**config.mk**
```make
export PLATFORM = asap7
export DESIGN_NAME = e1_tx_mf_feeder
export DESIGN_NICKNAME = d
export VERILOG_FILES = /design/src/rtl/e1_tx_mf_feeder.sv
export SDC_FILE = /design/constraint.sdc
export NUM_CORES = 1
export LEC_CHECK = 0
export BUFFER_PORTS_ARGS = -buffer_cell BUFx4_ASAP7_75t_R
export CORE_MARGIN = 1
export CORE_UTILIZATION = 61
export CORNER = TC
export CTS_BUF_LIST = BUFx8_ASAP7_75t_R BUFx16f_ASAP7_75t_R
export CTS_CLUSTER_DIAMETER = 10
export DETAILED_ROUTE_END_ITERATION = 16
export PLACE_DENSITY_LB_ADDON = 0.25
export SLEW_MARGIN = 40
export SYNTH_ARGS = -nofsm -noshare
export SYNTH_HDL_FRONTEND = slang
export SYNTH_SLANG_ARGS = --single-unit
```
**constraint.sdc**
```tcl
# times in ps, capacitances in fF
create_clock -name clk -period 498 [get_ports clk]
set_input_delay 74.7 -clock clk [delete_from_list [all_inputs] [get_ports clk]]
set_output_delay 74.7 -clock clk [all_outputs]
set_load 0.5 [all_outputs]
```
**src/rtl/e1_tx_mf_feeder.sv**
```systemverilog
// E1 TX multiframe feeder: binds host-submitted multiframe buffer descriptors to
// transmitted multiframes and serves the framer's per-timeslot byte fetches from RAM.
module e1_tx_mf_feeder #(
  parameter int MF_W       = 4,
  parameter int DEPTH_LOG2 = 2
) (
  input  logic              clk,
  input  logic              rst,
  input  logic [3:0]        fr_frame,
  input  logic [4:0]        fr_ts,
  input  logic              fr_mf_first,
  input  logic              fr_mf_last,
  input  logic              fr_req,
  output logic [7:0]        fr_data,
  output logic [1:0]        fr_crc_e,
  output logic              fr_rdy,
  output logic [MF_W+8:0]   buf_rd_addr,
  output logic              buf_rd_en,
  input  logic [7:0]        buf_rd_data,
  input  logic              sub_valid,
  input  logic [MF_W-1:0]   sub_mf,
  output logic              sub_ready,
  output logic              done_valid,
  output logic [MF_W-1:0]   done_mf,
  input  logic              ctrl_enable,
  input  logic [1:0]        ctrl_crc_e,
  input  logic              ctrl_uf_clr,
  output logic [15:0]       stat_uf_cnt,
  output logic [1:0]        dbg_state
);

  // Handshake: a descriptor transfers on any clock edge where sub_valid & sub_ready;
  // sub_ready depends only on FIFO fullness, never on sub_valid.

  typedef enum logic [1:0] {
    ST_IDLE     = 2'd0,
    ST_ACTIVE   = 2'd1,
    ST_UNDERRUN = 2'd2
  } state_t;

  localparam int DEPTH = 1 << DEPTH_LOG2;
  localparam logic [DEPTH_LOG2:0] PTR_ONE = 1;

  // Descriptor FIFO
  logic [MF_W-1:0]     fifo_mem_q [DEPTH];
  logic [DEPTH_LOG2:0] wr_ptr_q, rd_ptr_q, fifo_cnt;
  logic                fifo_full, fifo_empty, push, pop;

  // Control and pipeline state
  state_t              state_q, state_d;
  logic [MF_W-1:0]     cur_mf_q, cur_mf_d;
  logic [15:0]         uf_cnt_q, uf_cnt_d;
  logic [1:0]          crc_e_q;
  logic                rd_en_q, rd_en_d, rd_pend_q;
  logic [MF_W+8:0]     rd_addr_q;
  logic [7:0]          data_q;
  logic                rdy_q;
  logic                done_q, done_d;
  logic [MF_W-1:0]     done_mf_q;
  logic                eval;

  assign fifo_cnt   = wr_ptr_q - rd_ptr_q;
  assign fifo_full  = fifo_cnt[DEPTH_LOG2];
  assign fifo_empty = (fifo_cnt == '0);
  assign sub_ready  = ~fifo_full;
  assign push       = sub_valid & ~fifo_full;
  assign eval       = fr_req & fr_mf_first;
  assign pop        = eval & ctrl_enable & ~fifo_empty;

  always_ff @(posedge clk) begin
    if (push) fifo_mem_q[wr_ptr_q[DEPTH_LOG2-1:0]] <= sub_mf;
  end

  always_comb begin
    state_d  = state_q;
    cur_mf_d = cur_mf_q;
    uf_cnt_d = uf_cnt_q;
    done_d   = 1'b0;
    if (eval) begin
      if (ctrl_enable && !fifo_empty) begin
        state_d  = ST_ACTIVE;
        cur_mf_d = fifo_mem_q[rd_ptr_q[DEPTH_LOG2-1:0]];
      end else if (ctrl_enable) begin
        state_d = ST_UNDERRUN;
        if (uf_cnt_q != 16'hffff) uf_cnt_d = uf_cnt_q + 16'd1;
      end else begin
        state_d = ST_IDLE;
      end
    end else if (fr_req && fr_mf_last) begin
      done_d  = (state_q == ST_ACTIVE);
      state_d = ST_IDLE;
    end
    if (ctrl_uf_clr) uf_cnt_d = 16'd0;
    // The last request of a multiframe still reads under the state it arrived in.
    rd_en_d = fr_req & (eval ? (state_d == ST_ACTIVE) : (state_q == ST_ACTIVE));
  end

  always_ff @(posedge clk or posedge rst) begin
    if (rst) begin
      wr_ptr_q  <= '0;
      rd_ptr_q  <= '0;
      state_q   <= ST_IDLE;
      cur_mf_q  <= '0;
      uf_cnt_q  <= 16'd0;
      crc_e_q   <= 2'b11;
      rd_en_q   <= 1'b0;
      rd_pend_q <= 1'b0;
      rd_addr_q <= '0;
      data_q    <= 8'hff;
      rdy_q     <= 1'b0;
      done_q    <= 1'b0;
      done_mf_q <= '0;
    end else begin
      if (push) wr_ptr_q <= wr_ptr_q + PTR_ONE;
      if (pop)  rd_ptr_q <= rd_ptr_q + PTR_ONE;
      state_q   <= state_d;
      cur_mf_q  <= cur_mf_d;
      uf_cnt_q  <= uf_cnt_d;
      if (eval) crc_e_q <= ctrl_crc_e;
      rd_en_q   <= rd_en_d;
      rd_pend_q <= rd_en_q;
      if (rd_en_d) rd_addr_q <= {cur_mf_d, fr_frame, fr_ts};
      // A new request clears the previous byte; RAM data lands two cycles later.
      if (fr_req) begin
        rdy_q  <= 1'b0;
        data_q <= 8'hff;
      end else if (rd_pend_q) begin
        rdy_q  <= 1'b1;
        data_q <= buf_rd_data;
      end
      done_q <= done_d;
      if (done_d) done_mf_q <= cur_mf_q;
    end
  end

  assign fr_data     = data_q;
  assign fr_crc_e    = crc_e_q;
  assign fr_rdy      = rdy_q;
  assign buf_rd_addr = rd_addr_q;
  assign buf_rd_en   = rd_en_q;
  assign done_valid  = done_q;
  assign done_mf     = done_mf_q;
  assign stat_uf_cnt = uf_cnt_q;
  assign dbg_state   = state_q;

endmodule

```
**asap7_excerpts/config.mk**
```make
# Some lines of asap7/config.mk
# The design's config.mk overrides what is set with ?=.
export DONT_USE_CELLS          = *x1p*_ASAP7* *xp*_ASAP7*
export DONT_USE_CELLS          += SDF* ICG*
export IO_PLACER_H             ?= M4
export IO_PLACER_V             ?= M5
export MIN_ROUTING_LAYER       ?= M2
export MIN_CLK_ROUTING_LAYER   ?= M4
export MAX_ROUTING_LAYER       ?= M7
```
**asap7_excerpts/tech.lef**
```lef
# Some lines of asap7/lef/asap7_tech_1x_201209.lef
LAYER M1
  TYPE ROUTING ;
  DIRECTION VERTICAL ;
  PITCH 0.036 ;
  WIDTH 0.018 ;
END M1
LAYER M2
  TYPE ROUTING ;
  DIRECTION HORIZONTAL ;
  WIDTH 0.018 ;
  PITCH 0.045 0.036 ;
END M2
LAYER M3
  TYPE ROUTING ;
  DIRECTION VERTICAL ;
  PITCH 0.036 ;
  WIDTH 0.018 ;
END M3
LAYER M4
  TYPE ROUTING ;
  DIRECTION HORIZONTAL ;
  PITCH 0.048 ;
  WIDTH 0.024 ;
END M4
LAYER M5
  TYPE ROUTING ;
  DIRECTION VERTICAL ;
  PITCH 0.048 ;
  WIDTH 0.024 ;
END M5
LAYER M6
  TYPE ROUTING ;
  DIRECTION HORIZONTAL ;
  PITCH 0.064 ;
  WIDTH 0.032 ;
END M6
LAYER M7
  TYPE ROUTING ;
  DIRECTION VERTICAL ;
  PITCH 0.064 ;
  WIDTH 0.032 ;
  TYPE ROUTING ;
  DIRECTION VERTICAL ;
END M7
# Some lines of asap7/lef/asap7sc7p5t_28_R_1x_220121a.lef
SITE asap7sc7p5t
  CLASS CORE ;
  SIZE 0.054 BY 0.270 ;
END asap7sc7p5t
```
**asap7_excerpts/setRC.tcl**
```tcl
# Some lines of asap7/setRC.tcl
# kohm/um and fF/um, for estimates until the routed wires are extracted.
set_layer_rc -layer M2 -resistance 4.62311E-02 -capacitance 1.84542E-01
set_layer_rc -layer M3 -resistance 3.63251E-02 -capacitance 1.53955E-01
set_layer_rc -layer M4 -resistance 2.03083E-02 -capacitance 1.89434E-01
set_layer_rc -layer M5 -resistance 1.93005E-02 -capacitance 1.71593E-01
set_layer_rc -layer M6 -resistance 1.18619E-02 -capacitance 1.76146E-01
set_layer_rc -layer M7 -resistance 1.25311E-02 -capacitance 1.47030E-01
set_wire_rc -signal -resistance 3.23151E-02 -capacitance 1.73323E-01
set_wire_rc -clock -resistance 5.13971E-02 -capacitance 1.44549E-01
```
**asap7_excerpts/cells.lib**
```liberty
/* Parts of the Liberty data used for synthesis and timing (excerpt, values as in the source). It
   holds, for a selection of cell families, the type with the most total area after synthesis of run
   1. It also covers part of the worst setup path after layout of run 1. Delay tables are given for
   some arcs of that path. The other tables are samples, cut to their first index points. All files
   have the units and conditions of the first. Other cells, attributes and tables are omitted. */
/* asap7/lib/NLDM/asap7sc7p5t_AO_RVT_TT_nldm_211120.lib.gz */
library (asap7sc7p5t_AO_RVT_TT_nldm_211120) {
  delay_model : table_lookup;
  capacitive_load_unit (1,ff);
  leakage_power_unit : "1pW";
  time_unit : "1ps";
  voltage_unit : "1V";
  nom_temperature : 25;
  nom_voltage : 0.7;
  operating_conditions (PVT_0P7V_25C) {
    process : 1;
    temperature : 25;
    voltage : 0.7;
  }
  cell (AO21x1_ASAP7_75t_R) {
    area : 0.08748;
    leakage_power () {
      value : 121.333;
    }
    pin (Y) {
      direction : output;
      function : "(A1 * A2) + (B)";
    }
    pin (A1) {
      direction : input;
      capacitance : 0.556025;
    }
    pin (A2) {
      direction : input;
      capacitance : 0.57002;
    }
    pin (B) {
      direction : input;
      capacitance : 0.570737;
    }
  }
}
/* asap7/lib/NLDM/asap7sc7p5t_OA_RVT_TT_nldm_211120.lib.gz */
library (asap7sc7p5t_OA_RVT_TT_nldm_211120) {
  lu_table_template (delay_template_7x7_x1) {
    variable_1 : input_net_transition;
    variable_2 : total_output_net_capacitance;
  }
  cell (OAI21x1_ASAP7_75t_R) {
    area : 0.11664;
    pin (Y) {
      direction : output;
      function : "(!A1 * !A2) + (!B)";
      timing () {
        related_pin : "A2";
        timing_sense : negative_unate;
        timing_type : combinational;
        cell_fall (delay_template_7x7_x1) {
          index_1 ("5, 10, 20, 40, 80, 160, 320");
          index_2 ("0.72, 1.44, 2.88, 5.76, 11.52, 23.04, 46.08");
          values ( \
            "7.93771, 10.0274, 14.1564, 22.3488, 38.6922, 71.3622, 136.674", \
            "9.15038, 11.2579, 15.4091, 23.6117, 39.9646, 72.624, 137.934", \
            "11.1191, 13.4981, 17.8524, 26.0543, 42.4635, 75.1129, 140.378", \
            "14.0621, 16.9359, 21.9755, 30.9006, 47.2554, 79.7916, 145.194", \
            "17.9028, 21.7487, 28.0838, 38.6772, 56.7831, 89.4328, 155.082", \
            "22.6691, 27.8013, 36.4449, 50.1675, 72.1214, 108.749, 174.267", \
            "28.2211, 35.3071, 47.0391, 65.5644, 94.2023, 138.655, 212.516" \
          );
        }
      }
    }
    pin (A1) {
      direction : input;
      capacitance : 1.1124;
    }
    pin (A2) {
      direction : input;
      capacitance : 0.952497;
    }
    pin (B) {
      direction : input;
      capacitance : 1.25069;
    }
  }
}
/* asap7/lib/NLDM/asap7sc7p5t_SEQ_RVT_TT_nldm_220123.lib */
library (asap7sc7p5t_SEQ_RVT_TT_nldm_220123) {
  lu_table_template (delay_template_7x7) {
    variable_1 : input_net_transition;
    variable_2 : total_output_net_capacitance;
  }
  power_lut_template (passive_power_template_7x1) {
    variable_1 : input_transition_time;
  }
  cell (DFFASRHQNx1_ASAP7_75t_R) {
    area : 0.37908;
    leakage_power () {
      value : 288.555;
    }
    pin (QN) {
      direction : output;
      function : "IQN";
      timing () {
        related_pin : "CLK";
        timing_sense : non_unate;
        timing_type : rising_edge;
        cell_rise (delay_template_7x7) {
          index_1 ("5, 10, 20, 40, 80, 160, 320");
          index_2 ("0.72, 1.44, 2.88, 5.76, 11.52, 23.04, 46.08");
          values ( \
            "51.286, 56.4726, 65.0016, 79.1087, 103.387, 149.391, 240.437", \
            "53.0107, 58.1956, 66.7304, 80.8384, 105.117, 151.12, 242.151", \
            "56.3661, 61.5683, 70.0939, 84.197, 108.496, 154.343, 245.679", \
            "61.9452, 67.1315, 75.668, 89.7751, 114.05, 160.054, 251.087", \
            "69.8395, 75.034, 83.5705, 97.6775, 121.97, 167.944, 259.157", \
            "80.5917, 85.7686, 94.3048, 108.414, 132.658, 178.637, 269.669", \
            "94.6007, 99.7828, 108.309, 122.414, 146.703, 192.672, 283.54" \
          );
        }
      }
    }
    pin (CLK) {
      direction : input;
      capacitance : 0.462899;
      internal_power () {
        when : "(!D * !RESETN * !SETN * !QN)";
        rise_power (passive_power_template_7x1) {
          index_1 ("5, 10");
          values ( \
            "0.267014, 0.264108" \
          );
        }
      }
    }
    pin (D) {
      direction : input;
      capacitance : 0.561679;
    }
    pin (RESETN) {
      direction : input;
      capacitance : 0.73979;
    }
    pin (SETN) {
      direction : input;
      capacitance : 1.07945;
    }
    ff (IQN,IQNN) {
      clear : "!SETN";
      clocked_on : "CLK";
      next_state : "!D";
      preset : "!RESETN";
    }
  }
}
/* asap7/lib/NLDM/asap7sc7p5t_SIMPLE_RVT_TT_nldm_211120.lib.gz */
library (asap7sc7p5t_SIMPLE_RVT_TT_nldm_211120) {
  lu_table_template (delay_template_7x7_x1) {
    variable_1 : input_net_transition;
    variable_2 : total_output_net_capacitance;
  }
  power_lut_template (power_template_7x7_x1) {
    variable_1 : input_transition_time;
    variable_2 : total_output_net_capacitance;
  }
  cell (NAND2x1_ASAP7_75t_R) {
    area : 0.08748;
    leakage_power () {
      value : 91.2355;
    }
    pin (Y) {
      direction : output;
      function : "(!A) + (!B)";
      timing () {
        related_pin : "A";
        timing_sense : negative_unate;
        timing_type : combinational;
        cell_rise (delay_template_7x7_x1) {
          index_1 ("5, 10, 20, 40, 80, 160, 320");
          index_2 ("0.72, 1.44, 2.88, 5.76, 11.52, 23.04, 46.08");
          values ( \
            "10.3771, 13.3413, 19.1228, 30.5845, 53.379, 98.8811, 189.833", \
            "12.0925, 15.154, 20.9162, 32.3863, 55.2153, 100.62, 191.583", \
            "15.7507, 18.7545, 24.5881, 36.0576, 58.8838, 104.254, 195.214", \
            "21.3315, 25.3203, 32.1452, 43.7216, 66.2966, 111.945, 202.613", \
            "29.1912, 34.8475, 43.9521, 58.3469, 81.6269, 126.7, 217.199", \
            "40.4332, 48.1528, 60.5689, 80.4883, 110.823, 157.212, 247.532", \
            "57.4361, 67.6185, 84.5849, 111.54, 153.242, 214.379, 309.309" \
          );
        }
      }
      internal_power () {
        related_pin : "B";
        rise_power (power_template_7x7_x1) {
          index_1 ("5, 10, 20");
          index_2 ("0.72, 1.44");
          values ( \
            "0.193895, 0.201608", \
            "0.186267, 0.19231", \
            "0.178721, 0.183319" \
          );
        }
      }
    }
    pin (A) {
      direction : input;
      capacitance : 0.990183;
    }
    pin (B) {
      direction : input;
      capacitance : 0.990331;
    }
  }
}
```
======== Use of the excerpt's cells after synthesis of run 1 ========
cells by type
  cell                           number  area (um2)
  DFFASRHQNx1                    59      22.366
  NAND2x1                        33      2.887
  AO21x1                         32      2.799
  OAI21x1                        8       0.933
  types not in the excerpt (31)  246     26.302
  total                          378     55.287

======== Worst setup path after layout of run 1, arc by arc ========
Loads are pin plus wire capacitance. Wire resistance can move a delay away from a plain table lookup.
start of the path
  path type ............................... register to output
  launch clock arrival .................... 52.4 ps
arcs
  cell         timing arc  edges       input wire delay (ps)  slew at the input (ps)  fanout  load capacitance (fF)  cell delay (ps)  output arrival (ps)
  DFFASRHQNx1  CLK->QN     rise->rise  0.0                    15.4                    9       7.61                   90.1             142.4
  INVx1        A->Y        rise->fall  0.8                    81.5                    6       4.19                   39.6             182.8
  AOI22x1      A1->Y       fall->rise  0.4                    48.4                    2       1.73                   28.6             211.8
  OAI21x1      A2->Y       rise->fall  0.2                    36.6                    18      15.21                  55.2             267.1
  NAND2x1      A->Y        fall->rise  3.9                    105.4                   1       0.63                   31.9             302.9
  BUFx4        A->Y        rise->rise  0.0                    31.3                    1       0.64                   29.8             332.8
at the end point
  data arrival time ....................... 332.8 ps
  required time ........................... 423.3 ps
  slack ................................... 90.5 ps

==> metrics.md, run 1 <==
| Metric | Value |
|---|---|
| First-pass GRT wire length | 1.62 mm |
| Nets@finish | 542 |
| Startpoint types | flip-flop |
| Fraction of layout cells with a size suffix above 1 | 0.318 |
| CTS Root Cell | BUFx8 |
| Post CTS Setup Buffer Count | 0 |
| Reg power frac | 0.388 |
| Period minus WS final | 408 ps |
| Post-synthesis sequential area ratio | 0.489 |
| Pin count of the biggest net entering global routing | 33 |
| Initial Utilization | 0.637 |
| Area Growth Syn to Fin | 24.5% |
| Die W | 11.5 microns |
| Via count | 3784 |
| Setup TNS | 0 ps |
| Post-synth cell types | 35 |
| I/O Buffers | a little under 80 |
| Finish-stage setup viols | 0 |
| Arrival time at the worst endpoint | 333 ps |
| CP Capture Type | output port |
| HP Start | ctrl_uf_clr |
| Die height | 11.5 microns |
| Crit Path Class | reg -> out |
| Max-cap check violation count | 0 |
| Number of synthesized register bits | 75 |
| Final hold slack | 41.0 ps |
| Slew @ Worst Pin | around 150 ps |
| TritonRoute pass-1 iters | 3 |
| FP Rows | 34 |
| RSZ-0062 raised after global routing | false |
| RePlAce Congestion | approximately 0.55 |
| Clk_skew | 3.59 ps |
| Die area | ~130 sq um |
| Total CTS buffers | 9 |
| NetSw | 260 uW |
| Max-slew violations | 0 |
| Area of the mapped netlist | 55.3 sq um |
| HPWL Detailed | 753 microns |
| CTS sink count | 75 |
| H-tree depth | 3 |
| Grt total ovfl | 0 |
| Warnings from Yosys | 1 |
| Overall global routing resource usage | 0.0929 |
| Required @ worst endpoint | 423 ps |
| First-iteration detailed-routing DRC count | 139 |
| Comb pwr share | 0.416 |
| Hold crit path type | in -> reg |
| DRC | 0 |
| Leak | ~0.053 uW |
| Post-Route WL | 990 microns |
| Crit path max-delay cell type | DFFASRHQNx1 |
| Crit path from | rd_ptr_q[0] |
| Core area | 86.8 sq um |
| Vias per inst | about 6.5 |
| Max_slew headroom | 0.517 |
| Routed len/inst | approximately 1.7 microns |
| CP Max Fanout | 18 |
| Synth Instances | between 300 and 400 |
| Post_cts resized | 0 |
| Number of global-route vias before repair | 3575 |
| Clock tree buffer depth | 2 |
| Slowest stage delay, CP | 90 ps |
| # diodes | 0 |
| Tcrit/Tclk final | 0.818 |
| DRT antenna net count | 0 |
| CTS tree | done |
| Net Sw Frac | 0.346 |
| Clock power frac | 0.196 |
| FF-to-FF Start | rd_ptr_q[1] |
| Status | complete, no violations |
| # hold bufs at CTS | 0 |
| Clk slew on worst S/H paths | 16 ps |
| Pint | about 500 uW |
| Crit-path cells | INVx1 > AOI22x1 > OAI21x1 > NAND2x1 > BUFx4 |
| # IOs | 80 |
| Power density over the cells | 10900 nW/um^2 |
| Max Clk Rate | 2.45 GHz |
| Clock Latency Late Sink | approximately 54 ps |
| Hold Vio Cnt, Final | 0 |
| Synthesized area per cell | 0.146 sq um |
| VDD IR max | 3.64 mV |
==> cell usage after synthesis <==
cell	count	area, sq um
INVx1	62	2.71
DFFASRHQNx1	59	22.4
NAND2x1	33	2.89
AO21x1	32	2.80
AND3x1	18	1.57
OR2x2	17	1.49
DFFHQNx1	16	4.67
AOI21x1	15	1.75
OA21x2	15	1.53
AOI211x1	14	2.45
BUFx2	11	0.802
OR3x1	10	0.875
AND2x2	9	0.787
OAI21x1	8	0.933
XNOR2x1	7	1.22
XNOR2x2	6	0.962
AND4x1	5	0.510
OA211x2	5	0.583
OR4x1	5	0.510
XOR2x2	5	0.802
BUFx6f	4	0.583
OR5x1	4	0.467
AND3x2	3	0.306
AND5x1	2	0.233
BUFx3	2	0.175
NOR2x1	2	0.175
AND2x4	1	0.146
AND4x2	1	0.117
AO31x2	1	0.233
AOI22x1	1	0.146
BUFx4f	1	0.117
INVx2	1	0.0583
NAND3x1	1	0.160
OR4x2	1	0.117
TIEHIx1	1	0.0437
==> placed cells by master (no fill, tap or decap), drive strengths merged <==
cell and count:
AND5 2, NAND3 1, AOI211 14, AND3 21, AO21 32, OR4 6
OAI21 8, AND2 10, OR3 10, NAND2 33, AOI21 15, BUF 93
OR5 4, OA21 15, AND4 6, TIEHI 59, OR2 17, DFFASRHQN 59
OA211 5, XOR2 5, NOR2 2, DFFHQN 16, AOI22 1, AO31 1
XNOR2 13, INV 68
==> critical path, delay by kind of cell, from the launching register on <==
family / cells / cell delay (ps)
buffers and inverters: 2 / 69
DFF: 1 / 90
and+or+nand+nor: 1 / 32
AOI/OAI and AO/OA: 2 / 84
==> logic make-up after synthesis <==
| group | after synthesis | synth area share |
|---|---|---|
| other cells | 1 | 0.000791 |
| flops | 75 | 0.489 |
| buf+inv | 81 | 0.0804 |
| simple gates | 112 | 0.187 |
| compound gates | 91 | 0.189 |
| xor+xnor | 18 | 0.0541 |
==> stage by stage <==
step | util | total power (uW) | std cells | area [sq um] | worst slack (ps)
3_3_place_gp | 0.766 | 603 | 568 | 66.5 | 156
6_report | 0.793 | 752 | 584 | 68.8 | 90.5
5_1_grt | 0.793 | 778 | 584 | 68.8 | 75.4
4_1_cts | 0.793 | 754 | 584 | 68.8 | 93.0
3_5_place_dp | 0.766 | 608 | 568 | 66.5 | 152
2_1_floorplan | - | 544 | 436 | 57.8 | 182
==> sequential cells by signal (all words and copies together), names as in the netlist, 2 cells and up <==
register and cells:
done_mf 4, dbg_state 2, fr_data 8, buf_rd_addr 13, fifo_mem_q 16, stat_uf_cnt 16, rd_ptr_q 3, fr_crc_e 2
cur_mf_q 4, wr_ptr_q 3
==> worst paths after layout <==
| path | endpoint | slack [ps] | depth (start not counted) |
|---|---|---|---|
| worst min-delay path | stat_uf_cnt[15] | 41 | 2 |
| min in group asynchronous | stat_uf_cnt[5] | 62 | 2 |
| worst max-delay path | sub_ready | 90 | 5 |
| worst min register to register | rd_pend_q | 48 | 1 |
| worst max register to register | buf_rd_addr[0] | 152 | 5 |
| max in group asynchronous | buf_rd_addr[9] | 323 | 3 |
==> cell type report <==
cell class,instances,area [sq um]
clock buffers,11,1.92
clock inverters,5,0.437
fillers,393,17.9
inverters,63,2.78
multi-input cells,221,23.8
flip-flops and latches,75,27.0
well taps,68,1.98
tie cells,59,2.58
repair buffers,82,8.33
==> power groups by stage <==
stage | clock [uW] | combinational [uW] | sequential, uW
global route | 154 | 328 | 296
finish | 147 | 313 | 292
global placement | 0 | 308 | 295
CTS | 148 | 314 | 292
floorplan | 0 | 265 | 279
detailed placement | 0 | 312 | 296
==> metal layers <==
| layer | routed length [microns] | GRT usage | up-vias |
|---|---|---|---|
| M1 | - | - | 1441 |
| M2 | 346 | 0.201 | 2065 |
| M3 | 505 | 0.186 | 224 |
| M4 | 87 | 0.0329 | 54 |
| M5 | 50 | 0.0374 | 0 |
| M6 | 0 | 0 | 0 |
| M7 | 0 | 0 | - |
Note: power is estimated with default switching activity, not from simulation.
==> run 2: changes to the inputs <==
Settings changed: CORE_UTILIZATION 61 to 56.
Clock period 498 ps to 380 ps, I/O delays scaled along.
==> run 2 against run 1 <==
Against the previous run: clock power rose by 26%; register-to-register slack lost 94 ps; clock skew decreased by 0.40 ps; first-iteration DRC count fell by 24%; final area grew 0.21%; wire length decreased by 0.71%; critical path depth unchanged; power rose by 31%; sequential share of layout area decreased by 0.083 points; clock-buffer cell count fell by 1; critical path type unchanged; critical endpoint unchanged.
==> metrics.md, run 2 (synthesis gave the netlist of run 1 again) <==
| Metric | Value |
|---|---|
| NetSw | 342 uW (+32%) |
| Tcrit/Tclk final | 0.956 |
| Most frequent cells in the layout | BUFx4, INVx1, DFFASRHQNx1, TIEHIx1, NAND2x1 |
| Startpoint types | flip-flop |
| Reg power frac | 0.392 (+0.004) |
| Slowest stage delay, CP | 99 ps (+9 ps) |
| Net Sw Frac | 0.348 (+0.00234) |
| Most common cell after layout, fill and taps aside | BUFx4 |
| Clk_skew | 3.19 ps (-0.399 ps) |
| Hold EP | stat_uf_cnt[15] |
| Layout Utilization | 0.718 (-0.0753) |
| Crit Path Class | reg -> out |
| Crit path max-delay cell type | DFFASRHQNx1 |
| CTS sink count | 75 (unchanged) |
| Nets@finish | 544 (+0.37%) |
| Max-cap check violation count | 0 (unchanged) |
| Max-slew violations | 0 (unchanged) |
| DRC | 0 (unchanged) |
| Period minus WS final | 363 ps |
| Stages on worst setup path | 5 (unchanged) |
| Setup TNS | 0 ps (unchanged) |
| HPWL Detailed | 752 microns (-0.13%) |
| Die area | 142 sq um (+7.4%) |
| Power density over the cells | 14200 nW/um^2 (+30%) |
| FF-to-FF setup slack | 57 ps (-94 ps) |
| CTS Root Cell | BUFx8 |
| Buf/Inv on CP | 2 (unchanged) |
| Clock Latency Late Sink | 53 ps (about the same) |
| Core area | 96.1 sq um (+11%) |
| TritonRoute pass-1 iters | 4 (+1) |
| Fillers | 502 (+28%) |
| Hold crit path type | in -> reg |
| Grt total ovfl | 0 (unchanged) |
| FF-to-FF Start | rd_ptr_q[1] |
| Placed cell areas | 66.8 sq um (+0.44%) |
| First-iteration detailed-routing DRC count | 106 (-24%) |
| Arrival time at the worst endpoint | 306 ps (-27 ps) |
| Finish-stage setup viols | 0 (unchanged) |
| HP Start | ctrl_uf_clr |
| CP Capture Type | output port |
| Area Growth Syn to Fin | 24.8% |
| Clock tree buffer depth | 2 (unchanged) |
| RSZ-0062 raised after global routing | false |
| Post CTS Setup Buffer Count | 0 (unchanged) |
| Number of global-route vias before repair | 3630 (+1.5%) |
| CP top delay family | flip-flops |
| Max Clk Rate | 2.75 GHz |
| Overall global routing resource usage | 0.0898 (-0.00311) |
| Critical R2R Capture | fifo_mem_q[2][1] |
| Worst hold path depth | 2 (unchanged) |
| Pin count of the biggest net entering global routing | 35 (+6.1%) |
| Routed len/inst | 1.67 microns (-1.5%) |
| Total CTS buffers | 9 (unchanged) |
| Clock power frac | 0.188 (-0.008) |
| Vias per inst | 6.44 (-0.56%) |
| Leak | 0.0530 uW (+0.19%) |
| Clk slew on worst S/H paths | 16 ps (about the same) |
| RePlAce Congestion | 0.541 (-1.1%) |
| Die height | 11.9 microns (+3.6%) |
| Via count | 3795 (+0.29%) |
| First-pass GRT wire length | 1.65 mm (+2.0%) |
| Crit-path cells | INVx2 > AOI22x1 > OR3x1 > NAND2x1 > BUFx4 |
| Post-Route WL | 983 microns (-0.71%) |
| Fraction of layout cells with a size suffix above 1 | 0.319 (+0.00132) |
| Initial Utilization | 0.576 (-0.0617) |
| Max_slew headroom | 0.482 (-0.0356) |
| VDD IR max | 4.18 mV (+15%) |
| Die W | 11.9 microns (+3.6%) |
| DRT antenna net count | 0 (unchanged) |
| CTS tree | done |
| Final Instance Area | 69.0 sq um (+0.21%) |
| # hold bufs at CTS | 0 (unchanged) |
| Status | complete, no violations |
| Post_cts resized | 0 (unchanged) |
| Hold Vio Cnt, Final | 0 (unchanged) |
| Comb pwr share | 0.420 (+0.004) |
| I/O Buffers | 79 (unchanged) |
| Slew @ Worst Pin | 166 ps (+11.4 ps) |
| Reg2reg path depth | 6 (+1) |
| # diodes | 0 (unchanged) |
| FP Rows | 36 (+5.9%) |
| H-tree depth | 3 (unchanged) |
| CP Max Fanout | 11 (-7) |
| # IOs | 80 (unchanged) |
| Pint | 641 uW (+30%) |
| Required @ worst endpoint | 323 ps (-100 ps) |
==> run 2: cell count changes in the layout (fill, tap and decap cells not counted), sizes merged <==
| cell | before | now |
|---|---|---|
| BUF | 93 | 94 |
==> run 2: metrics by stage <==
| step | setup WS, ps | hold slack (ps) | power [uW] | cells |
|---|---|---|---|---|
| after CTS | 16.4 | 23.4 | 988 | 589 |
| final | 16.9 | 23.3 | 983 | 589 |
| after global placement | 63.7 | 49.4 | 797 | 574 |
| after detailed placement | 55.3 | 50.2 | 804 | 574 |
| after global routing | 5.71 | 23.4 | 1020 | 589 |
| after floorplan | 81.2 | 49.1 | 713 | 436 |
==> run 2: layout make-up <==
| type | instances | area, sq um | share of cell area |
|---|---|---|---|
| tie cells | 59 | 2.58 | 0.0374 |
| multi-input cells | 221 | 23.8 | 0.345 |
| repair buffers | 84 | 8.50 | 0.123 |
| flip-flops and latches | 75 | 27.0 | 0.392 |
| clock buffers | 10 | 1.75 | 0.0254 |
| inverters | 63 | 2.78 | 0.0404 |
| clock inverters | 5 | 0.467 | 0.00676 |
| well taps | 72 | 2.10 | 0.0304 |
==> run 2: worst max path at each step <==
stage	from	endpoint	slack, ps
after floorplan	rst	fr_crc_e[0]	81
after global placement	rd_ptr_q[1]	fifo_mem_q[0][0]	64
after detailed placement	rd_ptr_q[1]	fifo_mem_q[2][1]	55
after CTS	rd_ptr_q[1]	sub_ready	16
after global routing	rd_ptr_q[1]	sub_ready	6
final	rd_ptr_q[1]	sub_ready	17
==> run 2: layer usage <==
metal | routed length (microns) | global-route usage | vias up
M1 | - | - | 1443
M2 | 343 | 0.196 | 2057
M3 | 492 | 0.180 | 244
M4 | 99 | 0.0308 | 51
M5 | 47 | 0.0357 | 0
M6 | 0 | 0 | 0
M7 | 0 | 0 | -
==> run 2: power by group through the flow <==
stage / registers, uW / logic [uW] / clock network, uW
6_report: 385 / 413 / 185
4_1_cts: 386 / 415 / 187
2_1_floorplan: 365 / 348 / 0
3_5_place_dp: 391 / 413 / 0
5_1_grt: 390 / 434 / 193
3_3_place_gp: 389 / 407 / 0
==> run 3: changes to the inputs <==
Settings changed: CELL_PAD_IN_SITES_DETAIL_PLACEMENT from default to 1, CELL_PAD_IN_SITES_GLOBAL_PLACEMENT from default to 1, CORE_UTILIZATION 56 to 45.
==> run 3 against run 2 <==
Against the previous run: power rose by 1.4%; global-route usage fell by 0.70 points; die area increased by 20%; cell count is 1.7% higher; fmax shrank 0.15%; critical path type unchanged; largest cell class unchanged; largest power group unchanged.
==> metrics.md, run 3 (synthesis gave the netlist of run 1 again) <==
| Metric | Value |
|---|---|
| Die area | 171 sq um (+20%) |
| CTS sink count | 75 (unchanged) |
| Grt total ovfl | 0 (unchanged) |
| Final cell count without fillers | 599 (+1.7%) |
| Post CTS Setup Buffer Count | 0 (unchanged) |
| Max-slew violations | 0 (unchanged) |
| Most frequent cells in the layout | BUFx4, INVx1, DFFASRHQNx1, TIEHIx1, NAND2x1 |
| HPWL Detailed | 857 microns (+14%) |
| Startpoint types | flip-flop |
| Max Clk Rate | 2.75 GHz (-0.15%) |
| Hold crit path type | in -> reg |
| Placed cell areas | 67.1 sq um (+0.48%) |
| Leak | 0.0533 uW (+0.68%) |
| Inst Count DP | 583 (+1.6%) |
| Most common cell after layout, fill and taps aside | BUFx4 |
| Routed wl M3 | 528 microns (+7.3%) |
| Overall global routing resource usage | 0.0827 (-0.00701) |
| Finish-stage setup viols | 0 (unchanged) |
| # IOs | 80 (unchanged) |
| Max_slew headroom | 0.539 (+0.0567) |
| FP Rows | 40 (+11%) |
| Fraction of layout cells with a size suffix above 1 | 0.318 (-0.00123) |
| Setup TNS | 0 ps (unchanged) |
| Arrival time at the worst endpoint | 307 ps (about the same) |
| Clock tree buffer depth | 2 (unchanged) |
| Final Instance Area | 69.5 sq um (+0.76%) |
| Vias per inst | 6.26 (-2.9%) |
| First-iteration detailed-routing DRC count | 111 (+4.7%) |
| Die height | 13.1 microns (+9.6%) |
| Number of global-route vias before repair | 3590 (-1.1%) |
| Area Growth Syn to Fin | 25.7% |
| Core area | 119 sq um (+24%) |
| H-tree depth | 3 (unchanged) |
| Hold Vio Cnt, Final | 0 (unchanged) |
| Power density over the cells | 14300 nW/um^2 (+0.65%) |
| Period minus WS final | 364 ps (+0.541 ps) |
| First-pass GRT wire length | 1.79 mm (+8.0%) |
| Clock Latency Late Sink | 53 ps (about the same) |
| CP Max Fanout | 9 (-2) |
| Post_cts resized | 0 (unchanged) |
| Pin count of the biggest net entering global routing | 31 (-11%) |
| CTS tree | done |
| Slew @ Worst Pin | 148 ps (-18.1 ps) |
| VDD IR max | 7.01 mV (+68%) |
| Clk slew on worst S/H paths | 16 ps (about the same) |
| Status | complete, no violations |
| RePlAce Congestion | 0.515 (-4.7%) |
| DRT antenna net count | 0 (unchanged) |
| WL M2 | 440 microns (+28%) |
| Post-Route WL | 1.10 mm (+12%) |
| # diodes | 0 (unchanged) |
| TritonRoute pass-1 iters | 3 (-1) |
| DRC | 0 (unchanged) |
| Total CTS buffers | 9 (unchanged) |
| # hold bufs at CTS | 0 (unchanged) |
| CTS Root Cell | BUFx8 |
| I/O Buffers | 79 (unchanged) |
| Routed len/inst | 1.84 microns (+10%) |
| Max-cap check violation count | 0 (unchanged) |
| Nets@finish | 545 (+0.18%) |
| CP Capture Type | output port |
| Clk_skew | 3.29 ps (+0.105 ps) |
| Required @ worst endpoint | 323 ps (about the same) |
| Via count | 3748 (-1.2%) |
| Initial Utilization | 0.465 (-0.111) |
| Tcrit/Tclk final | 0.957 (+0.00142) |
| Die W | 13.1 microns (+9.6%) |
| WL M4 | 91 microns (-8.1%) |
| RSZ-0062 raised after global routing | false |
| Crit Path Class | reg -> out |
[run 3: changes by cell type in the layout (fill, tap and decap cells not counted), sizes merged]
cell,previous run,this run
INV,68,66
BUF,94,98
[run 3: layout make-up]
cell class	count	area, sq um
Clock buffer	13	2.27
Clock inverter	3	0.146
Fill cell	850	49.5
Inverter	63	2.78
Multi-Input combinational cell	221	23.8
Sequential cell	75	27.0
Tap cell	80	2.33
Tie cell	59	2.58
Timing Repair Buffer	85	8.59
[run 3: critical path: stages, from the launching register on]
cell and delay (ps):
DFFASRHQNx1 90, INVx1 40, AOI22x1 30, OAI21x1 36, NAND2x1 28, BUFx4 29
[run 3: layer usage]
metal	GRT usage	share of wire
M2	0.196	0.40
M7	0	0
M4	0.0244	0.083
M5	0.0316	0.037
M3	0.157	0.48
M6	0	0
[run 3: worst paths after layout]
kind	cells past startpoint	slack, ps	startpoint	endpoint
setup / recovery	5	16	rd_ptr_q[0]	sub_ready
hold / removal	2	23	ctrl_uf_clr	stat_uf_cnt[15]
setup reg to reg	5	65	rd_ptr_q[0]	stat_uf_cnt[12]
hold reg to reg	1	50	buf_rd_en	rd_pend_q
max in group asynchronous	3	258	rst	rd_ptr_q[1]
min in group asynchronous	2	26	rst	buf_rd_addr[8]
[run 3: power breakdown]
part	internal [uW]	total [uW]	switching (uW)	leakage [uW]
combinational	224	417	192	0.0365
clock	117	197	80.0	0.00321
sequential	320	383	62.6	0.0137
[run 3: through the flow]
stage                     hold slack, ps   util  setup WS (ps)  power, uW
after floorplan                     49.1      -           81.2        713
after global placement              50.1  0.564           72.2        802
after detailed placement            51.5  0.564           68.2        810
after CTS                           21.9  0.584           13.2       1000
after global routing                20.6  0.584           1.05       1040
final                               23.1  0.584           16.3        997
